[src/rtl/fptd_iter_ctrl.sv]
// Iteration and Razor-replay controller for a K-section FPTD array: steps the
// array, stalls it for a replay window on timing errors, and forms hard decisions.
module fptd_iter_ctrl #(
  parameter int K            = 8,
  parameter int M            = 6,
  parameter int MaxIter      = 8,
  parameter int ReplayCycles = 2
) (
  input  logic             Clock,
  input  logic             nReset,
  input  logic             start,
  input  logic [K-1:0]     Error_Section,
  input  logic [K*M-1:0]   be1_in,
  input  logic [K*M-1:0]   bs,
  input  logic [K*M-1:0]   ba1,
  output logic             section_en,
  output logic             clear_state,
  output logic             busy,
  output logic [K*M-1:0]   be1_buf,
  output logic [K-1:0]     hard_bit,
  output logic             done,
  output logic [7:0]       err_count,
  output logic [2:0]       dbg_state_o
);

  // Handshake: start is sampled only while busy is low (IDLE); there is no
  // ready/ack, so a start seen while busy is high is dropped.
  typedef enum logic [2:0] {
    S_IDLE   = 3'd0,
    S_CLEAR  = 3'd1,
    S_RUN    = 3'd2,
    S_REPLAY = 3'd3,
    S_DONE   = 3'd4
  } state_t;

  localparam logic [7:0] LastStep = 8'(2 * MaxIter - 1);

  state_t           state_q, state_d;
  logic [7:0]       step_q, step_d;
  logic [3:0]       rep_q, rep_d;
  logic [7:0]       err_q, err_d;
  logic [K*M-1:0]   buf_q, buf_d;
  logic [K-1:0]     hard_q, hard_d;
  logic [K-1:0]     hard_calc;

  function automatic logic [M+1:0] sext(input logic [M-1:0] v);
    return {{2{v[M-1]}}, v};
  endfunction

  // Two extra bits keep the three-way sum of M-bit values from overflowing.
  for (genvar g = 0; g < K; g++) begin : g_sum
    logic [M+1:0] sum;
    assign sum = sext(bs[g*M +: M]) + sext(ba1[g*M +: M]) + sext(buf_q[g*M +: M]);
    assign hard_calc[g] = sum[M+1];
  end

  always_comb begin
    state_d     = state_q;
    step_d      = step_q;
    rep_d       = rep_q;
    err_d       = err_q;
    buf_d       = buf_q;
    hard_d      = hard_q;
    section_en  = 1'b0;
    clear_state = 1'b0;
    busy        = 1'b1;
    done        = 1'b0;
    case (state_q)
      S_IDLE: begin
        busy = 1'b0;
        if (start) begin
          state_d = S_CLEAR;
          step_d  = '0;
          err_d   = '0;
        end
      end
      S_CLEAR: begin
        clear_state = 1'b1;
        state_d     = S_RUN;
      end
      S_RUN: begin
        section_en = 1'b1;
        if (|Error_Section) begin
          // Errored step is discarded and rerun after the replay window.
          if (err_q != 8'hFF) err_d = err_q + 8'd1;
          rep_d   = 4'(ReplayCycles);
          state_d = S_REPLAY;
        end else begin
          buf_d  = be1_in;
          step_d = step_q + 8'd1;
          if (step_q == LastStep) state_d = S_DONE;
        end
      end
      S_REPLAY: begin
        rep_d = rep_q - 4'd1;
        if (rep_q <= 4'd1) state_d = S_RUN;
      end
      S_DONE: begin
        done    = 1'b1;
        hard_d  = hard_calc;
        state_d = S_IDLE;
      end
      default: state_d = S_IDLE;
    endcase
  end

  always_ff @(posedge Clock or negedge nReset) begin
    if (!nReset) begin
      state_q <= S_IDLE;
      step_q  <= '0;
      rep_q   <= '0;
      err_q   <= '0;
      buf_q   <= '0;
      hard_q  <= '0;
    end else begin
      state_q <= state_d;
      step_q  <= step_d;
      rep_q   <= rep_d;
      err_q   <= err_d;
      buf_q   <= buf_d;
      hard_q  <= hard_d;
    end
  end

  assign be1_buf     = buf_q;
  assign hard_bit    = hard_q;
  assign err_count   = err_q;
  assign dbg_state_o = state_q;

endmodule

[config.mk]
export PLATFORM = ihp-sg13g2
export DESIGN_NAME = fptd_iter_ctrl
export DESIGN_NICKNAME = d
export VERILOG_FILES = /design/src/rtl/fptd_iter_ctrl.sv
export SDC_FILE = /design/constraint.sdc
export NUM_CORES = 1
export LEC_CHECK = 0
export BUFFER_PORTS_ARGS = -buffer_cell sg13g2_buf_4
export CORE_MARGIN = 17
export CORE_UTILIZATION = 55
export DETAILED_ROUTE_END_ITERATION = 8
export GPL_ROUTABILITY_DRIVEN = 0
export HOLD_SLACK_MARGIN = 0.03
export PLACE_DENSITY = 0.82
export SETUP_SLACK_MARGIN = 0.3
export SLEW_MARGIN = 20
export SYNTH_ARGS = -nofsm -noshare
export SYNTH_HDL_FRONTEND = slang
export SYNTH_SLANG_ARGS = --single-unit
[constraint.sdc]
create_clock -name Clock -period 2.1 [get_ports Clock]
set_clock_uncertainty 0.1 [all_clocks]
set_input_delay 0.315 -clock Clock [delete_from_list [all_inputs] [get_ports Clock]]
set_output_delay 0.315 -clock Clock [all_outputs]
set_load 0.05 [all_outputs]
==> metrics.md, run 1 <==
| Metric | Value |
|---|---|
| Sequential share of power | `0.437` |
| Final setup margin | `around 470 ps` |
| Setup TNS | `0 ps` |
| Worst Hold Slack | `83.9 ps` |
| Cell area after layout | `between 0.015 and 0.02 mm²` |
| TritonRoute pass-1 iters | `4` |
| Area Overhead vs Synth | `30.3%` |
| Combinational cell fraction of total power | `0.268` |
| Max_slew headroom | `0.891` |
| Starting DRT DRC Count | `around 400` |
| Global-route usage over all layers | `0.112` |
| Fraction of layout cells with a size suffix above 1 | `0.245` |
| Maximum VDD drop | `11.5 mV` |
| Post-synthesis mux area share | `0.0560` |
| Dpl hpwl | `22.7 mm` |
| Largest family of logic cells by synthesized area | `simple AND/OR/NAND/NOR gates` |
| Most frequent cells in the layout | `buf_4, o21ai_1, dfrbpq_1, nand2_1, nand3_1` |
| Tapcells | `0` |
| Clock share of power | `0.295` |
| First-pass GRT wire length | `roughly 42 mm` |
| Final net count | `1201` |
| CTS Buffer Depth | `2` |
| Setup violators final | `0` |
| Synth Instances | `about 830` |
| Sw Ratio | `0.267` |
| Largest net degree at the start of global routing | `17` |
| Residual DRC | `0` |
| Max Slew Vio Count | `0` |
| Syn nets | `a little under 1000` |
| Static leakage | `469 nW` |
| Least-Margin Pin Slew | `273 ps` |
| Top post-synthesis cells by area | `dfrbpq_1, o21ai_1, mux2_1, nand3_1, a221oi_1` |
| Placed Cells incl. Taps | `roughly 1000` |
| Ys flop type | `dfrbpq_1` |
| Commonest non-fill, non-tap cell in the layout | `buf_4` |
| Distinct cell type count after synthesis | `35` |
| Port bufs | `between 200 and 250` |
| Worst-path clk slew | `approximately 30 ps` |
| Power, Total | `roughly 5.5 mW` |
| Status | `finished, violations left` |
| Final Cycle Share | `0.775` |
| Placed inst area | `~0.014 mm²` |
| Root buffer cell | `buf_8` |
| Syn avg cell area | `~14 µm²` |
| CTS Buf Count | `17` |
| Avg WL per Cell | `around 26 µm` |
| H-tree depth | `4` |
| CP Class | `flip-flop to output port` |
| PD cells | `between 300 and 400 mW/mm²` |
| Req. time, crit path | `between 1500 and 2000 ps` |
| Internal Power | `about 4.0 mW` |
| Max-fanout violation count | `1` |
| Final core occ | `0.730` |
| Critical path endpoint category | `output port` |
| DIE WIDTH | `180 µm` |
| Synth Register Bits | `79` |
| Simple-gate portion of the synthesized area | `0.281` |
| # Max-Cap Violations | `0` |
| Sequential area share after synthesis | `0.332` |
| Number of global-route vias before repair | `6537` |
| Hold Buf Count CTS | `0` |
| Via count | `~6600` |
| Top cell type's share of synthesized area | `0.332` |
| Critical Path Fanout Max | `8` |
| Final Hold Fails | `0` |
| Core area | `0.0208 mm²` |
| DR vias/cell | `about 6.3` |
| CTS tree | `done` |
| Die Y-Extent | `between 150 and 200 µm` |
| # diodes | `0` |
| Compound-Gate Fraction of Synth Area | `0.194` |
| Fmax | `between 600 and 700 MHz` |
| Place WS | `between 400 and 500 ps` |
| Hold/Removal Path Class | `input port to flip-flop` |
| TritonCTS Sinks | `just under 80` |
| Initial core utilization | `0.560` |
| Initial antenna violation count | `0` |
| Final antenna-violating net count | `0` |
| Finished Layout Cells | `1045` |
| Total congestion overflow | `0` |
| NetSw | `between 1 and 1.5 mW` |
| Die area | `approximately 0.032 mm²` |
| Num rows | `38` |
| Crit path time final | `about 1600 ps` |
| Synth warn | `1` |
| Worst Setup Start Kind | `flip-flop` |
| Post-synthesis xor/xnor area fraction | `0.0411` |
| Final Routed Wirelength | `roughly 27 mm` |
| Failing checks | `max-fanout violations` |
| Clock latency on the worst-skew pair | `about 290 ps` |
| Ports | `roughly 230` |
| Top cell type by total area after synthesis | `dfrbpq_1` |
| Synth Cell Area | `approximately 0.012 mm²` |
| Unrepaired setup endpoints after global routing | `no` |
| WP data arrival | `about 1200 ps` |
power groups by stage:
| stage | registers [mW] | clock network [mW] | logic [mW] |
|---|---|---|---|
| after detailed placement | 2.42 | 0 | 1.46 |
| after global placement | 2.42 | 0 | 1.44 |
| after global routing | 2.43 | 1.70 | 1.59 |
| final | 2.40 | 1.62 | 1.48 |
| after CTS | 2.40 | 1.64 | 1.47 |
| after floorplan | 2.61 | 0 | 0.788 |
sequential cells by signal, indices dropped and copies added, names as in the netlist:
register / flops
dbg_state_o: 3
step_q: 8
hard_bit: 8
err_count: 8
rep_q: 4
be1_buf: 48
synth_stat cells, drive strengths merged, types with 25 or more instances:
cell / instances
or2: 26
nand3: 56
a22oi: 26
nor3: 37
inv: 49
buf: 71
a21o: 27
a221oi: 33
a21oi: 31
dfrbpq: 79
nor2: 51
and2: 41
o21ai: 97
mux2: 36
xnor2: 25
nor4: 33
nand2: 59
layer usage:
layer   vias up  global-route usage  wire length, µm
Metal4        0            0.000563              798
Metal1     3479                   -                -
Metal5        -                   0                0
Metal3      163               0.176            11900
Metal2     2972               0.284            14600
cell type report:
type	count	area, µm²
clock buffers	17	749
clock inverters	1	5.44
fillers	991	5630
inverters	49	285
multi-input cells	633	6670
flip-flops and latches	79	3870
repair buffers	266	3610
path summary, 6_finish.rpt:
path,endpoint,startpoint,slack (ps),cells past startpoint
max,done,dbg_state_o[1]$_DFFE_PN0P_,470,7
min,be1_buf[25]$_DFFE_PN0P_,be1_in[25],80,3
max reg2reg,be1_buf[6]$_DFFE_PN0P_,dbg_state_o[0]$_DFFE_PN0P_,570,6
min reg2reg,step_q[3]$_DFFE_PN0P_,step_q[3]$_DFFE_PN0P_,200,1
max in group asynchronous,hard_bit[1]$_DFFE_PN0P_,nReset,1210,4
min in group asynchronous,be1_buf[0]$_DFFE_PN0P_,nReset,310,2
worst max-delay path, cell delays in order (launching register included):
cell and delay [ps]:
dfrbpq_1 230, inv_4 50, nand3b_1 100, buf_4 110
buf_1 150, buf_1 120, inv_1 50, buf_4 120
kinds of logic after synthesis:
group	count (synthesis)
AOI/OAI and AO/OA	214
xor gates and xnor gates	33
buffers and inverters	120
DFF	79
and+or+nand+nor	350
muxes	36
timing repair:
item | in CTS | in global routing
pin swaps | 0 | 1
setup endpoints to repair | 1 | 1
gates cloned | 0 | 0
resized for setup | 0 | 1
setup buffers | 2 | 2
No activity file was read; power rests on OpenSTA's default activity.
==> run 2, diff against run 1 <==
CORE_UTILIZATION = 54   (was 55)
PLACE_DENSITY = 0.81   (was 0.82)
clock period = 1.55 ns   (was 2.1 ns; I/O delays follow)
==> run 2 against run 1 <==
Effect of this change:
- the run still ends with max-fanout violations unresolved
- non-clock buffer count grew 77
- via count grew 10%
- sequential share of layout area is 2.4 points lower
- cell count up 8.7%
- total power up 47%
==> metrics.md, run 2 (synthesis results as in run 1) <==
| Metric | Value |
|---|---|
| Die Y-Extent | `181 µm (was 180 µm)` |
| DIE WIDTH | `181 µm (was 180 µm)` |
| Multi-input gate area | `0.00672 mm² (was 0.00667 mm²)` |
| Max-fanout violation count | `1 (unchanged)` |
| Slowest-stage cell, CP | `dfrbpq_2 (was dfrbpq_1)` |
| Initial core utilization | `0.555 (was 0.560)` |
| Clock share of power | `0.291 (was 0.295)` |
| CTS Buffer Depth | `2 (unchanged)` |
| Crit path to | `be1_buf[30]$_DFFE_PN0P_ (was done)` |
| PD cells | `477 mW/mm² (was 362 mW/mm²)` |
| # Max-Cap Violations | `0 (unchanged)` |
| Port bufs | `225 (unchanged)` |
| Max reg flops | `48 (unchanged)` |
| Critical path endpoint category | `flip-flop (was output port)` |
| Most frequent cells in the layout | `buf_4, o21ai_1, nand2_1, nand3_1, dfrbpq_1 (was buf_4, o21ai_1, dfrbpq_1, nand2_1, nand3_1)` |
| CTS tree | `done (unchanged)` |
| DR vias/cell | `6.42 (was 6.33)` |
| Final net count | `1278 (was 1201)` |
| Routed wl Metal4 | `1.48 mm (was 798 µm)` |
| RR Endpoint | `be1_buf[30]$_DFFE_PN0P_ (was be1_buf[6]$_DFFE_PN0P_)` |
| Die area | `0.0327 mm² (was 0.0323 mm²)` |
| H-tree depth | `4 (unchanged)` |
| Avg WL per Cell | `27.1 µm (was 26.2 µm)` |
| Area Overhead vs Synth | `45.4% (was 30.3%)` |
| Tapcells | `0 (unchanged)` |
| CTS Buf Count | `17 (unchanged)` |
| Largest net degree at the start of global routing | `17 (unchanged)` |
| Sw Ratio | `0.271 (was 0.267)` |
| CP Class | `flip-flop to flip-flop (was flip-flop to output port)` |
| Via count | `7298 (was 6614)` |
| Internal Power | `5.89 mW (was 4.03 mW)` |
| Wl on Metal2 | `16.7 mm (was 14.6 mm)` |
| Number of global-route vias before repair | `6894 (was 6537)` |
| R2R setup slack | `260 ps (was 570 ps)` |
| Unrepaired setup endpoints after global routing | `yes (was no)` |
| Reg2reg start | `dbg_state_o[1]$_DFFE_PN0P_ (was dbg_state_o[0]$_DFFE_PN0P_)` |
| Dpl hpwl | `22.3 mm (was 22.7 mm)` |
| Setup TNS | `0 ps (unchanged)` |
| Starting DRT DRC Count | `632 (was 397)` |
| Fmax | `approximately 780 MHz` |
| Hold/Removal Path Class | `input port to flip-flop (unchanged)` |
| Commonest non-fill, non-tap cell in the layout | `buf_4 (unchanged)` |
| Max Used Layer | `Metal5 (was Metal4)` |
| Final Hold Fails | `0 (unchanged)` |
| TritonCTS Sinks | `79 (unchanged)` |
| Core area | `0.0210 mm² (was 0.0208 mm²)` |
| Status | `finished, violations left (unchanged)` |
| Residual DRC | `0 (unchanged)` |
| Most used cell, CP | `buf_8` |
| Total congestion overflow | `0 (unchanged)` |
| Cells on worst reg2reg path | `7 (was 6)` |
| TritonRoute pass-1 iters | `5 (was 4)` |
| Initial antenna violation count | `0 (unchanged)` |
| Final Routed Wirelength | `30.8 mm (was 27.3 mm)` |
| First-pass GRT wire length | `45.8 mm (was 42.3 mm)` |
| Failing checks | `max-fanout violations (unchanged)` |
| Least-Margin Pin Slew | `266 ps (was 273 ps)` |
| Clock latency on the worst-skew pair | `300 ps (was 290 ps)` |
| Ports | `226 (unchanged)` |
| FF/Latch Area | `0.00391 mm² (was 0.00387 mm²)` |
| Setup violators final | `0 (unchanged)` |
| Worst-path clk slew | `30 ps (about the same)` |
| Worst hold path depth | `2 (was 3)` |
| Combinational cell fraction of total power | `0.303 (was 0.268)` |
| Root buffer cell | `buf_8 (unchanged)` |
| Sequential share of power | `0.406 (was 0.437)` |
| Critical Path Source | `dbg_state_o[1]$_DFFE_PN0P_ (unchanged)` |
| Metal3 wire len | `12.6 mm (was 11.9 mm)` |
| Maximum VDD drop | `23.2 mV (was 11.5 mV)` |
| Num rows | `38 (unchanged)` |
| Final core occ | `0.806 (was 0.730)` |
| # diodes | `0 (unchanged)` |
| Worst Setup Start Kind | `flip-flop (unchanged)` |
| Fraction of layout cells with a size suffix above 1 | `0.276 (was 0.245)` |
| Crit path time final | `1290 ps` |
| Final Cycle Share | `0.832` |
| CP Cell Sequence | `buf_8, buf_4, and4_1, buf_8, buf_16, buf_1, mux2_1 (was inv_4, nand3b_1, buf_4, buf_1, buf_1, inv_1, buf_4)` |
| Critical Path Fanout Max | `8 (unchanged)` |
| Static leakage | `426 nW (was 469 nW)` |
| WP data arrival | `1360 ps (was 1210 ps)` |
| Max Slew Vio Count | `0 (unchanged)` |
| Maximum single-stage delay on the critical path | `210 ps (was 230 ps)` |
| Final antenna-violating net count | `0 (unchanged)` |
| Max_slew headroom | `0.894 (was 0.891)` |
| # fillers | `831 (was 991)` |
| Global-route usage over all layers | `0.118 (was 0.112)` |
| NetSw | `2.19 mW (was 1.47 mW)` |
| Req. time, crit path | `1620 ps (was 1680 ps)` |
-- run 2: cell count changes in the layout (fill, tap and decap cells not counted), moves of 8 or more --
cell           previous run  this run
dlygate4sd3_1             0        47
dfrbpq_1                 79        56
dfrbpq_2                  0        23
buf_1                    35        53
buf_8                     3        19
buf_16                   16        24
-- run 2: critical path: cells and delay by family (launching register included) --
family / cells / cell delay (ps)
AND/OR/NAND/NOR: 1 / 170
multiplexers: 1 / 180
flip-flops: 1 / 210
buffers and inverters: 5 / 500
-- run 2: worst min-delay path by stage --
stage | startpoint | to | slack [ps]
finish | be1_in[30] | be1_buf[30]$_DFFE_PN0P_ | 50
floorplan | step_q[3]$_DFFE_PN0P_ | step_q[3]$_DFFE_PN0P_ | 170
detailed placement | step_q[3]$_DFFE_PN0P_ | step_q[3]$_DFFE_PN0P_ | 200
global route | be1_in[30] | be1_buf[30]$_DFFE_PN0P_ | 30
global placement | step_q[3]$_DFFE_PN0P_ | step_q[3]$_DFFE_PN0P_ | 190
CTS | be1_in[30] | be1_buf[30]$_DFFE_PN0P_ | 30
-- run 2: power by group through the flow --
stage	combinational, mW	clock, mW	sequential (mW)
2_1_floorplan	1.08	0	3.56
3_3_place_gp	1.97	0	3.30
3_5_place_dp	1.99	0	3.30
4_1_cts	2.25	2.37	3.28
5_1_grt	2.61	2.47	3.31
6_report	2.45	2.35	3.28
-- run 2: metrics by stage --
stage | setup slack, ps | cell area, µm² | std cells | power [mW] | hold WS [ps]
6_report | 261 | 17000 | 1136 | 8.08 | 46.5
5_1_grt | 204 | 17000 | 1136 | 8.39 | 30.6
4_1_cts | 246 | 16400 | 1115 | 7.90 | 31.0
3_5_place_dp | 162 | 14500 | 1027 | 5.30 | 196
3_3_place_gp | 189 | 14500 | 1027 | 5.28 | 194
2_1_floorplan | 235 | 11700 | 832 | 4.64 | 170
-- run 2: layer usage --
layer | vias to the layer above | GRT usage
Metal5 | - | 0
Metal3 | 297 | 0.175
Metal2 | 3347 | 0.315
Metal1 | 3648 | -
Metal4 | 6 | 0.000686
-- run 2: layout make-up --
cell class | instances | area share
Multi-Input combinational cell | 633 | 0.396
Inverter | 49 | 0.0185
Sequential cell | 79 | 0.231
Timing Repair Buffer | 343 | 0.304
Clock inverter | 1 | 0.000321
Clock buffer | 31 | 0.0502
-- run 2: what timing repair did --
item	CTS	global route
setup buffers	9	21
gates resized for setup	19	50
hold endpoints to repair	47	0
pin swaps	4	18
endpoints found under the setup margin	16	61
hold buffers	47	0
==> run 3, diff against run 2 <==
CORE_UTILIZATION = 49   (was 54)
PLACE_DENSITY = 0.77   (was 0.81)
clock period = 1.1 ns   (was 1.55 ns; I/O delays follow)
==> run 3 against run 2 <==
Effect of this change:
- the flow finishes with violations (max-fanout violations, negative setup slack)
- cell count is 16% higher
- hold slack better by 20 ps
- sequential share of layout area is 4.5 points lower
- global-route usage is 3.5 points higher
- total power is 72% higher
- critical path depth is 2 higher
- fmax is 12% lower
- clock power is 47% higher
- combinational power is 130% higher
- register-to-register slack worse by 620 ps
- highest routed layer unchanged
==> metrics.md, run 3 (synthesis results as in run 1) <==
| Metric | Value |
|---|---|
| Status | `finished, violations left (unchanged)` |
| Failing checks | `max-fanout violations, negative setup slack (was max-fanout violations)` |
| Initial antenna violation count | `0 (unchanged)` |
| Number of global-route vias before repair | `8229 (was 6894)` |
| Placed inst area | `0.0159 mm² (was 0.0145 mm²)` |
| Maximum single-stage delay on the critical path | `250 ps (was 210 ps)` |
| H-tree depth | `4 (unchanged)` |
| Port bufs | `225 (unchanged)` |
| # Max-Cap Violations | `0 (unchanged)` |
| Final net count | `1465 (was 1278)` |
| Reg2reg start | `dbg_state_o[2]$_DFFE_PN0P_ (was dbg_state_o[1]$_DFFE_PN0P_)` |
| CTS Buffer Depth | `2 (unchanged)` |
| Starting DRT DRC Count | `1300 (was 632)` |
| Final antenna-violating net count | `0 (unchanged)` |
| Die area | `0.0354 mm² (was 0.0327 mm²)` |
| Area Overhead vs Synth | `84.5% (was 45.4%)` |
| Tapcells | `0 (unchanged)` |
| Cell area after layout | `0.0215 mm² (was 0.0170 mm²)` |
| Unrepaired setup endpoints after global routing | `yes (unchanged)` |
| First-pass GRT wire length | `62.3 mm (was 45.8 mm)` |
| PD cells | `646 mW/mm² (was 477 mW/mm²)` |
| CTS Buf Count | `17 (unchanged)` |
| Total congestion overflow | `0 (unchanged)` |
| Die Y-Extent | `188 µm (was 181 µm)` |
| CP Buf/Inv Count | `4 (was 5)` |
| Final Hold Fails | `0 (unchanged)` |
| Req. time, crit path | `1170 ps (was 1620 ps)` |
| Fraction of layout cells with a size suffix above 1 | `0.368 (was 0.276)` |
| Least-Margin Pin Slew | `262 ps (was 266 ps)` |
| Max_slew headroom | `0.895 (was 0.894)` |
| Critical Path Fanout Max | `8 (unchanged)` |
| DIE WIDTH | `188 µm (was 181 µm)` |
| Fmax | `683 MHz (was 776 MHz)` |
| # diodes | `0 (unchanged)` |
| Worst-path clk slew | `30 ps (about the same)` |
| Num rows | `40 (was 38)` |
| CTS tree | `done (unchanged)` |
| CP Cell Sequence | `nor2_2, buf_1, buf_2, and4_2, buf_16, nor2_2, buf_1, o21ai_1, o21ai_1 (was buf_8, buf_4, and4_1, buf_8, buf_16, buf_1, mux2_1)` |
| Static leakage | `447 nW (was 426 nW)` |
| Worst Setup Start Kind | `flip-flop (unchanged)` |
| Clock latency on the worst-skew pair | `300 ps (about the same)` |
| Most frequent cells in the layout | `buf_1, buf_4, o21ai_1, buf_8, buf_16 (was buf_4, o21ai_1, nand2_1, nand3_1, dfrbpq_1)` |
| Ports | `226 (unchanged)` |
| Core area | `0.0232 mm² (was 0.0210 mm²)` |
| Setup violators final | `85 (was 0)` |
| Largest net degree at the start of global routing | `17 (unchanged)` |
| Hold/Removal Path Class | `input port to async pin (was input port to flip-flop)` |
| Multi-input gate area | `0.00698 mm² (was 0.00672 mm²)` |
| Residual DRC | `0 (unchanged)` |
| Global-route usage over all layers | `0.154 (was 0.118)` |
| Crit path time final | `1460 ps (was 1290 ps)` |
| Max-fanout violation count | `1 (unchanged)` |
| Root buffer cell | `buf_8 (unchanged)` |
| Maximum VDD drop | `11.8 mV (was 23.2 mV)` |
| FF/Latch Area | `0.00399 mm² (was 0.00391 mm²)` |
| Max Slew Vio Count | `0 (unchanged)` |
| WP data arrival | `1530 ps (was 1360 ps)` |
| Final Cycle Share | `1.33 (was 0.832)` |
| # fillers | `479 (was 831)` |
| DR vias/cell | `7.40 (was 6.42)` |
| Dpl hpwl | `24.3 mm (was 22.3 mm)` |
| Max reg flops | `48 (unchanged)` |
| TritonCTS Sinks | `79 (unchanged)` |
| Critical Path Source | `dbg_state_o[2]$_DFFE_PN0P_ (was dbg_state_o[1]$_DFFE_PN0P_)` |
| Delay-heaviest family, CP | `simple AND/OR/NAND/NOR gates (was buffers and inverters)` |
| Via count | `9786 (was 7298)` |
| Place WS | `-177 ps (was 162 ps)` |
| Slowest-stage cell, CP | `and4_2 (was dfrbpq_2)` |
| Final setup margin | `-363 ps (was 261 ps)` |
| Final Routed Wirelength | `52.6 mm (was 30.8 mm)` |
| Worst Hold Slack | `67.0 ps (was 46.5 ps)` |
| Initial core utilization | `0.502 (was 0.555)` |
| CP Class | `flip-flop to flip-flop (unchanged)` |
| TritonRoute pass-1 iters | `5 (unchanged)` |
| Avg WL per Cell | `39.8 µm (was 27.1 µm)` |
| Critical path endpoint category | `flip-flop (unchanged)` |
## run 3: cell count changes in the layout (fill, tap and decap cells not counted), sizes merged
cell | previous run | this run
dlygate4sd3 | 47 | 49
buf | 327 | 511
## run 3: layout make-up
cell class,instances,area share
clock buffers,30,0.0392
multi-input cells,633,0.324
inverters,49,0.0156
repair buffers,530,0.435
flip-flops and latches,79,0.186
clock inverters,1,0.000253
## run 3: worst paths after layout
check | end | slack, ps | depth (start not counted)
hold / removal | step_q[5]$_DFFE_PN0P_ | 70 | 2
hold reg to reg | step_q[3]$_DFFE_PN0P_ | 210 | 1
setup / recovery | step_q[2]$_DFFE_PN0P_ | -360 | 9
min in group Clock | hard_bit[0]$_DFFE_PN0P_ | 70 | 4
max in group asynchronous | be1_buf[14]$_DFFE_PN0P_ | 400 | 2
setup reg to reg | step_q[2]$_DFFE_PN0P_ | -360 | 9
## run 3: worst reg2reg max path, stage delays in order (launching register included)
cell,delay [ps]
dfrbpq_2,210
nor2_2,100
buf_1,90
buf_2,80
and4_2,250
buf_16,120
nor2_2,90
buf_1,90
o21ai_1,130
o21ai_1,90
## run 3: per-stage QoR
step	TNS [ps]	total power, mW	cells	utilization
3_3_place_gp	-6720	7.73	1152	0.683
4_1_cts	-9060	12.6	1273	0.878
3_5_place_dp	-8000	7.79	1152	0.683
2_1_floorplan	-7330	6.66	832	-
6_report	-17860	13.9	1322	0.926
5_1_grt	-20420	14.2	1322	0.926
## run 3: layer usage
| metal | wire length (µm) | track usage |
|---|---|---|
| Metal5 | 232 | 0 |
| Metal4 | 8470 | 0.0139 |
| Metal3 | 19200 | 0.203 |
| Metal2 | 24600 | 0.427 |
## run 3: what timing repair did
item | 4_1_cts | 5_1_grt
setup buffers | 41 | 49
pin swaps | 26 | 39
hold buffers | 49 | 0
endpoints found under the setup margin | 150 | 150
gates resized for setup | 264 | 79
cloned | 0 | 0
endpoints found under the hold margin | 51 | 0
## run 3: report_power, final
part	internal (mW)	switching (mW)
sequential	4.37	0.339
clock	2.31	1.14
combinational	3.05	2.68
total	9.73	4.16
